**src/rtl/uart_pkg.sv**
```systemverilog
// Shared types and constants for the UART character sender.
package uart_pkg;

  typedef enum logic [2:0] {
    IDLE   = 3'd0,
    START  = 3'd1,
    DATA   = 3'd2,
    PARITY = 3'd3,
    STOP   = 3'd4
  } tx_state_t;

  localparam int DATA_BITS            = 8;
  localparam int CLKS_PER_BIT_DEFAULT = 434;

  function automatic logic even_parity(input logic [DATA_BITS-1:0] data);
    return ^data;
  endfunction

endpackage

```
**src/rtl/baud_tick_gen.sv**
```systemverilog
// Bit-period counter: one-cycle bitTick when the count reaches CLKS_PER_BIT-1,
// held at zero while disabled and cleared by restart when a frame is accepted.
module baud_tick_gen
  import uart_pkg::*;
#(
  parameter int CLKS_PER_BIT = CLKS_PER_BIT_DEFAULT
) (
  input  logic clk,
  input  logic reset,
  input  logic enable,
  input  logic restart,
  output logic bitTick
);

  localparam int            CW   = $clog2(CLKS_PER_BIT);
  localparam logic [CW-1:0] LAST = CW'(CLKS_PER_BIT - 1);

  logic [CW-1:0] cnt_q, cnt_d;
  logic          at_last_s;

  assign at_last_s = (cnt_q == LAST);
  assign bitTick   = enable && at_last_s;

  // Next count: restart and idle both park the counter at zero.
  always_comb begin
    cnt_d = cnt_q;
    if (restart) begin
      cnt_d = '0;
    end else if (!enable) begin
      cnt_d = '0;
    end else if (at_last_s) begin
      cnt_d = '0;
    end else begin
      cnt_d = cnt_q + CW'(1);
    end
  end

  // Counter register.
  always_ff @(posedge clk) begin
    if (reset) begin
      cnt_q <= '0;
    end else begin
      cnt_q <= cnt_d;
    end
  end

endmodule

```
**src/rtl/uart_char_sender.sv**
```systemverilog
// Serializes one latched character per startSend onto a UART TX line and
// reports frame completion with a one-cycle sendDone pulse.
module uart_char_sender
  import uart_pkg::*;
#(
  parameter int CLKS_PER_BIT = CLKS_PER_BIT_DEFAULT,
  parameter bit PARITY_EN    = 1'b0
) (
  input  logic                 clk,
  input  logic                 reset,
  input  logic                 startSend,
  input  logic [DATA_BITS-1:0] charIn,
  output logic                 tx,
  output logic                 busy,
  output logic                 sendDone,
  output logic [7:0]           charsSent
);

  localparam logic [2:0] LAST_BIT = 3'(DATA_BITS - 1);

  tx_state_t            state_q, state_d;
  logic [DATA_BITS-1:0] shift_q, shift_d;
  logic [2:0]           bit_idx_q, bit_idx_d;
  logic                 par_q, par_d;
  logic                 tx_q, tx_d;
  logic                 busy_q, busy_d;
  logic                 send_done_q, send_done_d;
  logic [7:0]           chars_sent_q, chars_sent_d;
  logic                 accept_s;
  logic                 bit_tick_s;

  baud_tick_gen #(
    .CLKS_PER_BIT(CLKS_PER_BIT)
  ) u_baud (
    .clk    (clk),
    .reset  (reset),
    .enable (state_q != IDLE),
    .restart(accept_s),
    .bitTick(bit_tick_s)
  );

  // Frame sequencing: next state, shift register and bit index.
  always_comb begin
    state_d   = state_q;
    shift_d   = shift_q;
    bit_idx_d = bit_idx_q;
    par_d     = par_q;
    accept_s  = 1'b0;
    case (state_q)
      IDLE: begin
        if (startSend) begin
          accept_s  = 1'b1;
          shift_d   = charIn;
          par_d     = even_parity(charIn);
          bit_idx_d = 3'd0;
          state_d   = START;
        end else begin
          state_d   = IDLE;
        end
      end
      START: begin
        if (bit_tick_s) begin
          bit_idx_d = 3'd0;
          state_d   = DATA;
        end else begin
          state_d   = START;
        end
      end
      DATA: begin
        if (bit_tick_s) begin
          shift_d   = {1'b0, shift_q[DATA_BITS-1:1]};
          bit_idx_d = bit_idx_q + 3'd1;
          if (bit_idx_q == LAST_BIT) begin
            state_d = PARITY_EN ? PARITY : STOP;
          end else begin
            state_d = DATA;
          end
        end else begin
          state_d = DATA;
        end
      end
      PARITY: begin
        if (bit_tick_s) begin
          state_d = STOP;
        end else begin
          state_d = PARITY;
        end
      end
      STOP: begin
        if (bit_tick_s) begin
          state_d = IDLE;
        end else begin
          state_d = STOP;
        end
      end
      default: begin
        state_d = IDLE;
      end
    endcase
  end

  // Output values; tx follows the current state so the start bit lands one
  // cycle after acceptance.
  always_comb begin
    tx_d = 1'b1;
    case (state_q)
      IDLE:    tx_d = 1'b1;
      START:   tx_d = 1'b0;
      DATA:    tx_d = shift_q[0];
      PARITY:  tx_d = par_q;
      STOP:    tx_d = 1'b1;
      default: tx_d = 1'b1;
    endcase
    busy_d      = (state_d != IDLE);
    send_done_d = (state_q == STOP) && bit_tick_s;
    if (send_done_d && (chars_sent_q != 8'hFF)) begin
      chars_sent_d = chars_sent_q + 8'd1;
    end else begin
      chars_sent_d = chars_sent_q;
    end
  end

  // State and output registers.
  always_ff @(posedge clk) begin
    if (reset) begin
      state_q      <= IDLE;
      shift_q      <= '0;
      bit_idx_q    <= 3'd0;
      par_q        <= 1'b0;
      tx_q         <= 1'b1;
      busy_q       <= 1'b0;
      send_done_q  <= 1'b0;
      chars_sent_q <= 8'd0;
    end else begin
      state_q      <= state_d;
      shift_q      <= shift_d;
      bit_idx_q    <= bit_idx_d;
      par_q        <= par_d;
      tx_q         <= tx_d;
      busy_q       <= busy_d;
      send_done_q  <= send_done_d;
      chars_sent_q <= chars_sent_d;
    end
  end

  assign tx        = tx_q;
  assign busy      = busy_q;
  assign sendDone  = send_done_q;
  assign charsSent = chars_sent_q;

endmodule

```
**config.mk**
```make
export PLATFORM = asap7
export DESIGN_NAME = uart_char_sender
export DESIGN_NICKNAME = d
export VERILOG_FILES = /design/src/rtl/uart_pkg.sv /design/src/rtl/baud_tick_gen.sv /design/src/rtl/uart_char_sender.sv
export SDC_FILE = /design/constraint.sdc
export NUM_CORES = 1
export LEC_CHECK = 0
export BUFFER_PORTS_ARGS = -buffer_cell BUFx2_ASAP7_75t_R
export CAP_MARGIN = 40
export CORE_UTILIZATION = 25
export CORNER = TC
export CTS_CLUSTER_SIZE = 30
export DETAILED_ROUTE_END_ITERATION = 10
export GPL_TIMING_DRIVEN = 0
export PLACE_DENSITY = 0.55
export SLEW_MARGIN = 20
export SYNTH_ARGS = -nofsm -noshare
export SYNTH_HDL_FRONTEND = slang
export SYNTH_HIERARCHICAL = 1
export SYNTH_MINIMUM_KEEP_SIZE = 0
export SYNTH_SLANG_ARGS = --single-unit
```
**constraint.sdc**
```tcl
# times in ps, capacitances in fF
create_clock -name clk -period 407 [get_ports clk]
set_input_delay 61.05 -clock clk [delete_from_list [all_inputs] [get_ports clk]]
set_output_delay 61.05 -clock clk [all_outputs]
set_load 2 [all_outputs]
```
==> impl_metrics.csv, run 1 <==
group,metric,value,unit
run_status,status,"complete, no violations",
grt,grt_start_max_net_pins,12,
synth,syn_inst,221,
synth,synth_common_cells,"DFFHQNx1, INVx1, OA21x2",
detailed_routing,dr_total_vias,1952,
grt,grt_use_total,3.91,%
clock_tree,cts_tree,"done",
grt,grt_pass1_wl,827,um
timing,tightest_slew,82.1,ps
power,p_per_area,6670,nW/um^2
detailed_routing,m4_length,33,um
setup_path,worst-r2r-setup-slack,58,ps
setup_path,slowest_stage,"DFFHQNx1",
setup_path,r2r_start,"u_baud/cnt_q[6]",
placement,numPortBuffers,21,
floorplan,core_area,108,um^2
synth,synthArstFlopShare,0,%
timing,timing.final.hold_violations,0,
setup_path,worst_path_largest_cell_delay,65,ps
floorplan,die_y,12.6,um
cells_and_area,seq_area,10.2,um^2
cells_and_area,syn_to_final_growth,17.2,%
clock_tree,worst_skew_pair.late_latency,53,ps
setup_path,r2r_cells,9,
worst_hold_path,min_to,"busy",
power,ir_drop,0.00181,V
synth,yosysWarnings,33,
grt,grt_pass1_vias,1787,
setup_path,cp_max_fo,10,
timing,final.setup_skew,4.50,ps
setup_path,startpoint,"u_baud/cnt_q[6]",
placement,dp_hpwl,364,um
clock_tree,path_clk_slew,34,ps
clock_tree,clockRootBuffer,"BUFx2",
synth,synth_top_area_share,36.6,%
timing,finalCritPeriodShare,85.7,%
detailed_routing,wl_m2,220,um
worst_hold_path,holdPathStages,3,
floorplan,die-area,158,um^2
synth,yosys.area.top_type,"DFFHQNx1",
timing,finalSetupTns,0,ps
synth,ys.flop_type,"DFFHQNx1",
clock_tree,cts_max_level,2,
power,report.power.total,0.218,mW
clock_tree,cts_hold_buf,0,
cells_and_area,multi_input_area,15.5,um^2
cells_and_area,drive_gt1_share,35.2,%
synth,synth_area,27.9,um^2
synth,ys_ff_latch,35,
timing,max_slew_margin,74.3,%
synth,synth_seq_area_share,36.6,%
setup_path,end_kind,"flip-flop",
clock_tree,numCtsBuffers,5,
timing,min_period,349,ps
worst_hold_path,hp-class,"in2reg",
detailed_routing,route.m3.wl,222,um
clock_tree,postCtsSetupBuffers,0,
clock_tree,post_cts_resized,0,
setup_path,cpMostUsedCell,"NOR2x1",
timing,finalSetupViolCount,0,
cells_and_area,fin_nets,260,
placement,routabilityCongestion,0.505,
cells_and_area,fillers,525,
run,cap_violations,0,
setup_path,critical_path_arrival,398,ps
synth,synth_area_leaders,"DFFHQNx1, OA21x2, AOI211x1",
detailed_routing,route.detailed.drc,0,
detailed_routing,drt_pass1_iterations,3,
placement,pre_cts_ws,63.6,ps
clock_tree,clockBufferDepth,2,
clock_tree,cts.sinks,35,
power,power.static_leakage,27.1,nW
setup_path,r2r-end,"shift_q[3]",
detailed_routing,totalWireLength,492,um
setup_path,worstSetupPathType,"reg2reg",
floorplan,die_w,12.6,um
timing,grt_setup_unrepaired,"false",
placement,numPlacedInstances,318,
synth,synth_nets,232,
worst_hold_path,min_from,"startSend",
setup_path,start_kind,"flip-flop",
timing,fin_ws,58.4,ps
grt,gr-total-overflow,0,
floorplan,rows,38,
floorplan,io_pins,22,
setup_path,crit_chain,"INVx1 > OR4x1 > OR5x1 > NOR2x1 > INVx2 > OA21x2 > BUFx2 > NOR2x1 > AOI211x1",
detailed_routing,wl_per_cell,1.51,um
cells_and_area,fin_area,32.7,um^2
timing,fmax,2870,MHz
cells_and_area,final_cells,326,
timing,maxSlewViolCount,0,
setup_path,required,457,ps
detailed_routing,ant_nets,0,
synth,syn_avg_cell_area,0.126,um^2
synth,yosysMostFrequentCell,"DFFHQNx1",
placement,placed_area,31.6,um^2
synth,yosysUniqueCellTypes,27,
detailed_routing,via_per_inst,5.99,
detailed_routing,first_iter_violations,50,
cells_and_area,antenna_cells,0,
floorplan,initial_core_util,25.8,%
sequential cells by signal, indices dropped and copies added (netlist names):
register	flops
busy	1
charsSent	8
state_q	3
sendDone	1
bit_idx_q	3
shift_q	8
par_q	1
u_baud/cnt_q	9
tx	1
per-layer routing:
layer | vias to the layer above | GRT usage [%] | share of wire, %
M2 | 1041 | 9.71 | 45
M7 | - | 0 | 0
M1 | 817 | - | -
M4 | 17 | 1.23 | 6.7
M5 | 0 | 1.48 | 3.0
M3 | 77 | 6.80 | 45
M6 | 0 | 0 | 0
worst max path at each step:
stage               slack (ps)           end
floorplan                   87  charsSent[7]
global placement            63    shift_q[3]
detailed placement          64    shift_q[3]
CTS                         58    shift_q[3]
global route                42    shift_q[3]
finish                      58    shift_q[3]
worst max-delay path: cells and delay by family (launching register included):
| kind | cells | cell delay, ps |
|---|---|---|
| buf+inv | 3 | 70 |
| simple gates | 4 | 152 |
| flops | 1 | 65 |
| compound gates | 2 | 57 |
final cells by class:
class | instances | share of cell area (%)
Buffer | 10 | 2.41
Multi-Input combinational cell | 144 | 47.4
Timing Repair Buffer | 21 | 4.69
Inverter | 32 | 4.33
Sequential cell | 35 | 31.3
Clock buffer | 8 | 3.17
Tap cell | 76 | 6.79
power by group:
group	total, mW	internal (mW)	switching (mW)	leakage (nW)
sequential	0.107	0.105	0.00190	7.74
combinational	0.0296	0.0151	0.0145	18.0
clock	0.0816	0.0457	0.0359	1.33
total	0.218	0.166	0.0523	27.1
through the flow:
step / hold slack (ps) / utilization (%)
finish: 38.2 / 30.2
global route: 36.0 / 30.2
CTS: 36.1 / 30.2
detailed placement: 62.9 / 29.3
global placement: 62.1 / 29.3
floorplan: 59.5 / -
kinds of logic (layout without fill, tap and decap cells):
group,count (synthesis),after routing,synth area share (%)
compound gates,52,52,22.5
xor+xnor,9,9,5.18
buf+inv,42,71,7.90
flops,35,35,36.6
simple gates,83,83,27.8
cell usage in the layout, fill, tap and decap left out, types with 4 or more instances in the layout:
cell type / n
AND2x2: 4
AND3x1: 11
AOI211x1: 10
AOI21x1: 6
BUFx2: 34
DFFHQNx1: 35
INVx1: 31
NAND2x1: 13
NOR2x1: 7
OA21x2: 22
OAI21x1: 10
OR2x2: 7
OR3x1: 17
OR4x1: 11
OR5x1: 4
XNOR2x2: 7
No activity file was read; power rests on OpenSTA's default activity.
==> run 2: changes to the inputs <==
--- a/config.mk
+++ b/config.mk
@@ -9,6 +9,7 @@
 export CAP_MARGIN = 40
 export CORE_UTILIZATION = 25
 export CORNER = TC
+export CTS_CLUSTER_DIAMETER = 50
 export CTS_CLUSTER_SIZE = 30
 export DETAILED_ROUTE_END_ITERATION = 10
 export GPL_TIMING_DRIVEN = 0
==> constraint.sdc (replaced) <==
# times in ps, capacitances in fF
create_clock -name clk -period 407 [get_ports clk]
set_input_delay 20.35 -clock clk [delete_from_list [all_inputs] [get_ports clk]]
set_output_delay 20.35 -clock clk [all_outputs]
set_load 2 [all_outputs]
==> run 2 against run 1 <==
Non-clock buffer count increased by 2. Sequential share of layout area decreased by 0.14 points. Critical path depth unchanged. Clock skew about the same. Worst hold slack got worse by 33 ps. Combinational power about the same. Global-route usage about the same. Register-to-register slack about the same. Sequential power about the same. Setup slack improved by 0.46 ps. Via count decreased by 0.77%. Fmax increased by 0.13%.
==> impl_metrics.csv, run 2 (same netlist as run 1, synthesis figures left out) <==
group,metric,value,unit
run_status,status,"complete, no violations",
clock_tree,postCtsSetupBuffers,0,
power,p_per_area,6650,nW/um^2
cells_and_area,drive_gt1_share,35.7,%
timing,finalSetupViolCount,0,
detailed_routing,via_per_inst,5.91,
timing,final.setup_skew,4.46,ps
detailed_routing,drt_pass1_iterations,2,
power,ir_drop,0.00179,V
power,switching_share,24.0,%
cells_and_area,largest_reg_flops,9,
detailed_routing,wl_per_cell,1.49,um
worst_hold_path,hp-class,"in2reg",
setup_path,worstSetupPathType,"reg2reg",
detailed_routing,totalWireLength,490,um
clock_tree,cts_tree,"done",
timing,max_slew_margin,74.2,%
floorplan,rows,38,
setup_path,critical_path_arrival,398,ps
grt,grt_pass1_vias,1795,
placement,numPortBuffers,21,
floorplan,initial_core_util,25.8,%
setup_path,start_kind,"flip-flop",
power,p_sw,0.0523,mW
detailed_routing,route.detailed.drc,0,
timing,fmax,2870,MHz
clock_tree,numCtsBuffers,5,
floorplan,die-area,158,um^2
timing,finalSetupTns,0,ps
grt,grt_use_total,3.91,%
grt,grtUsagem4,1.18,%
clock_tree,path_clk_slew,35,ps
grt,m2_usage,9.78,%
cells_and_area,final_common_cell,"BUFx2",
setup_path,required,457,ps
power,seqPwrFrac,48.9,%
clock_tree,cts.sinks,35,
clock_tree,clockBufferDepth,2,
cells_and_area,fin_nets,262,
timing,tightest_slew,82.4,ps
detailed_routing,dr_total_vias,1937,
power,p_int,0.166,mW
cells_and_area,syn_to_final_growth,17.7,%
power,power.static_leakage,27.2,nW
floorplan,core_area,108,um^2
placement,routabilityCongestion,0.505,
run,cap_violations,0,
clock_tree,worst_skew_pair.late_latency,53,ps
placement,dp_hpwl,364,um
clock_tree,post_cts_resized,0,
floorplan,io_pins,22,
grt,busiest_layer,"M2",
timing,finalCritPeriodShare,85.5,%
timing,grt_setup_unrepaired,"false",
cells_and_area,fillers,529,
grt,groute.layer.m3.usage,6.80,%
power,p_clk_share,37.4,%
detailed_routing,ant_nets,0,
clock_tree,clockRootBuffer,"BUFx2",
power,report.power.total,0.218,mW
cells_and_area,antenna_cells,0,
grt,gr-total-overflow,0,
setup_path,end_kind,"flip-flop",
floorplan,die_w,12.6,um
timing,maxSlewViolCount,0,
setup_path,cp_max_fo,10,
timing,min_period,348,ps
grt,grt_pass1_wl,829,um
clock_tree,cts_max_level,2,
floorplan,die_y,12.6,um
detailed_routing,first_iter_violations,55,
power,comb_power_share,13.7,%
timing,timing.final.hold_violations,0,
cells_and_area,regMostFlops,"u_baud/cnt_q",
grt,grt_start_max_net_pins,12,
cells_and_area,most-common-layout-cells,"BUFx2, DFFHQNx1, INVx1, OA21x2, OR3x1",
## run 2: changes by cell type in the layout (fill, tap and decap cells not counted), sizes merged
cell / previous run / this run
BUF: 39 / 41
## run 2: final timing paths
| kind | start | to | slack, ps | depth (start not counted) |
|---|---|---|---|---|
| max | u_baud/cnt_q[6] | shift_q[3] | 59 | 9 |
| min | charIn[6] | shift_q[6] | 5 | 4 |
| max reg2reg | u_baud/cnt_q[6] | shift_q[3] | 59 | 9 |
| min reg2reg | charsSent[7] | charsSent[7] | 62 | 1 |
## run 2: timing repair
item,in CTS,in global routing
endpoints found under the setup margin,0,0
hold buffers,2,0
hold endpoints to repair,3,0
## run 2: stage by stage
step                worst slack (ps)  cell area (um^2)  cells  utilization, %  hold slack [ps]
detailed placement              63.6              31.6    318            29.3             58.8
global placement                63.0              31.6    318            29.3             59.1
CTS                             58.2              32.8    328            30.4             3.88
floorplan                       87.2              27.9    221               -             29.4
global route                    42.5              32.8    328            30.4             3.79
finish                          58.8              32.8    328            30.4             5.25
## run 2: layout make-up
cell class | instances | area, um^2 | share of cell area, %
inverter | 32 | 1.41 | 4.31
tap | 76 | 2.22 | 6.76
buffer | 10 | 0.787 | 2.40
timing repair buffer | 23 | 1.68 | 5.11
clock buffer | 8 | 1.04 | 3.16
sequential | 35 | 10.2 | 31.1
multi-input combinational | 144 | 15.5 | 47.2
## run 2: metal layers
layer,routed length (um),share of wire (%)
M2,221,45
M3,222,45
M4,31,6.3
M5,15,3.1
M6,0,0
M7,0,0
## run 2: power groups by stage
stage / logic, mW / clock network, mW / registers (mW)
global placement: 0.0297 / 0 / 0.111
detailed placement: 0.0298 / 0 / 0.111
CTS: 0.0302 / 0.0832 / 0.107
floorplan: 0.0246 / 0 / 0.111
global route: 0.0317 / 0.0865 / 0.107
finish: 0.0299 / 0.0816 / 0.107
## run 2: worst max-delay path: stages, from the launching register on
cell and delay [ps]:
DFFHQNx1 65, INVx1 15, OR4x1 38, OR5x1 50, NOR2x1 23, INVx2 24, OA21x2 30, BUFx2 30
NOR2x1 40, AOI211x1 26
==> run 3: changes to the inputs <==
--- a/config.mk
+++ b/config.mk
@@ -9,6 +9,7 @@
 export CAP_MARGIN = 40
 export CORE_UTILIZATION = 25
 export CORNER = TC
+export CTS_BUF_LIST = BUFx8_ASAP7_75t_R
 export CTS_CLUSTER_DIAMETER = 50
 export CTS_CLUSTER_SIZE = 30
 export DETAILED_ROUTE_END_ITERATION = 10
==> run 3 against run 2 <==
Setup slack lost 0.45 ps. Register-to-register slack is essentially flat. Sequential share of layout area shrank 0.12 points. Largest cell class unchanged.
==> impl_metrics.csv, run 3 (same netlist as run 1, synthesis figures left out) <==
group,metric,value,unit
run_status,status,"complete, no violations",
clock_tree,cts_hold_buf,0,
power,switching_share,22.8,%
clock_tree,post_cts_resized,0,
detailed_routing,totalWireLength,493,um
cells_and_area,fin_nets,260,
floorplan,die-area,158,um^2
clock_tree,numCtsBuffers,5,
grt,busiest_layer,"M2",
cells_and_area,largest_reg_flops,9,
setup_path,start_kind,"flip-flop",
timing,max_slew_margin,73.8,%
placement,dp_hpwl,364,um
clock_tree,cts_max_level,2,
clock_tree,path_clk_slew,15,ps
power,seqPwrFrac,46.2,%
detailed_routing,first_iter_violations,58,
detailed_routing,dr_total_vias,1931,
grt,grtUsagem4,1.23,%
floorplan,io_pins,22,
cells_and_area,antenna_cells,0,
cells_and_area,drive_gt1_share,35.2,%
grt,grt_use_total,3.95,%
cells_and_area,fin_area,32.9,um^2
cells_and_area,fillers,526,
grt,grt_pass1_wl,829,um
setup_path,cp_max_fo,10,
grt,grt_start_max_net_pins,12,
grt,groute.layer.m3.usage,6.86,%
clock_tree,cts.sinks,35,
detailed_routing,route.detailed.drc,0,
power,power.static_leakage,27.6,nW
power,p_per_area,7110,nW/um^2
worst_hold_path,hp-class,"in2reg",
detailed_routing,ant_nets,0,
placement,numPortBuffers,21,
power,p_int,0.181,mW
cells_and_area,multi_input_area,15.5,um^2
cells_and_area,regMostFlops,"u_baud/cnt_q",
timing,grt_setup_unrepaired,"false",
cells_and_area,most-common-layout-cells,"DFFHQNx1, INVx1, BUFx2, OA21x2, OR3x1",
floorplan,core_area,108,um^2
timing,final.setup_skew,2.26,ps
timing,finalSetupTns,0,ps
grt,gr-total-overflow,0,
setup_path,end_kind,"flip-flop",
clock_tree,cts_tree,"done",
setup_path,worstSetupPathType,"reg2reg",
cells_and_area,seq_area,10.2,um^2
floorplan,die_w,12.6,um
grt,grt_pass1_vias,1792,
timing,tightest_slew,83.7,ps
placement,placed_area,31.6,um^2
cells_and_area,final_common_cell,"DFFHQNx1",
timing,finalSetupViolCount,0,
cells_and_area,syn_to_final_growth,18.1,%
power,p_clk_share,41.2,%
power,p_sw,0.0535,mW
timing,finalCritPeriodShare,85.7,%
grt,m2_usage,9.67,%
clock_tree,postCtsSetupBuffers,0,
power,ir_drop,0.00156,V
run,cap_violations,0,
timing,min_period,349,ps
placement,routabilityCongestion,0.505,
floorplan,initial_core_util,25.8,%
floorplan,die_y,12.6,um
clock_tree,worst_skew_pair.late_latency,48,ps
detailed_routing,wl_per_cell,1.51,um
timing,maxSlewViolCount,0,
setup_path,required,447,ps
timing,fmax,2870,MHz
detailed_routing,drt_pass1_iterations,2,
timing,fin_ws,58.4,ps
timing,timing.final.hold_violations,0,
detailed_routing,via_per_inst,5.92,
clock_tree,clockBufferDepth,2,
placement,pre_cts_ws,63.6,ps
power,comb_power_share,12.6,%
setup_path,critical_path_arrival,388,ps
clock_tree,clockRootBuffer,"BUFx8",
floorplan,rows,38,
[run 3: power groups by stage]
stage / Combinational [mW] / Sequential, mW / Clock, mW
after floorplan: 0.0246 / 0.111 / 0
after global placement: 0.0297 / 0.111 / 0
after detailed placement: 0.0298 / 0.111 / 0
after CTS: 0.0298 / 0.108 / 0.0983
after global routing: 0.0313 / 0.108 / 0.102
final: 0.0296 / 0.108 / 0.0964
[run 3: final cells by class]
class / count / area share (%)
Buffer: 10 / 2.39
Clock buffer: 7 / 3.72
Clock inverter: 1 / 0.266
Inverter: 32 / 4.29
Multi-Input combinational cell: 144 / 47.0
Sequential cell: 35 / 31.0
Tap cell: 76 / 6.73
Timing Repair Buffer: 21 / 4.65
[run 3: worst paths after layout]
path                                 startpoint           end  slack (ps)  depth (start not counted)
worst max-delay path            u_baud/cnt_q[6]    shift_q[3]          58                          9
worst min-delay path                  startSend          busy           8                          3
worst min register to register     charsSent[7]  charsSent[7]          63                          1
worst max register to register  u_baud/cnt_q[6]    shift_q[3]          58                          9
[run 3: through the flow]
stage / hold WS (ps) / util [%] / total power, mW / cells
floorplan: 29.4 / - / 0.136 / 221
global placement: 59.1 / 29.3 / 0.141 / 318
detailed placement: 58.8 / 29.3 / 0.141 / 318
CTS: 6.60 / 30.5 / 0.236 / 326
global route: 8.32 / 30.5 / 0.241 / 326
finish: 7.87 / 30.5 / 0.234 / 326
[run 3: critical path: stages, from the launching register on]
cell and delay, ps:
DFFHQNx1 60, INVx1 15, OR4x1 38, OR5x1 50, NOR2x1 23, INVx2 25
OA21x2 30, BUFx2 30, NOR2x1 40, AOI211x1 26
[run 3: layer usage]
metal  vias up  share of wire [%]  routed length [um]
M2        1037                 45                 221
M3          60                 46                 226
M4          17                5.9                  29
M6           0                  0                   0
M5           0                3.4                  17
M1         817                  -                   -
M7           -                  0                   0
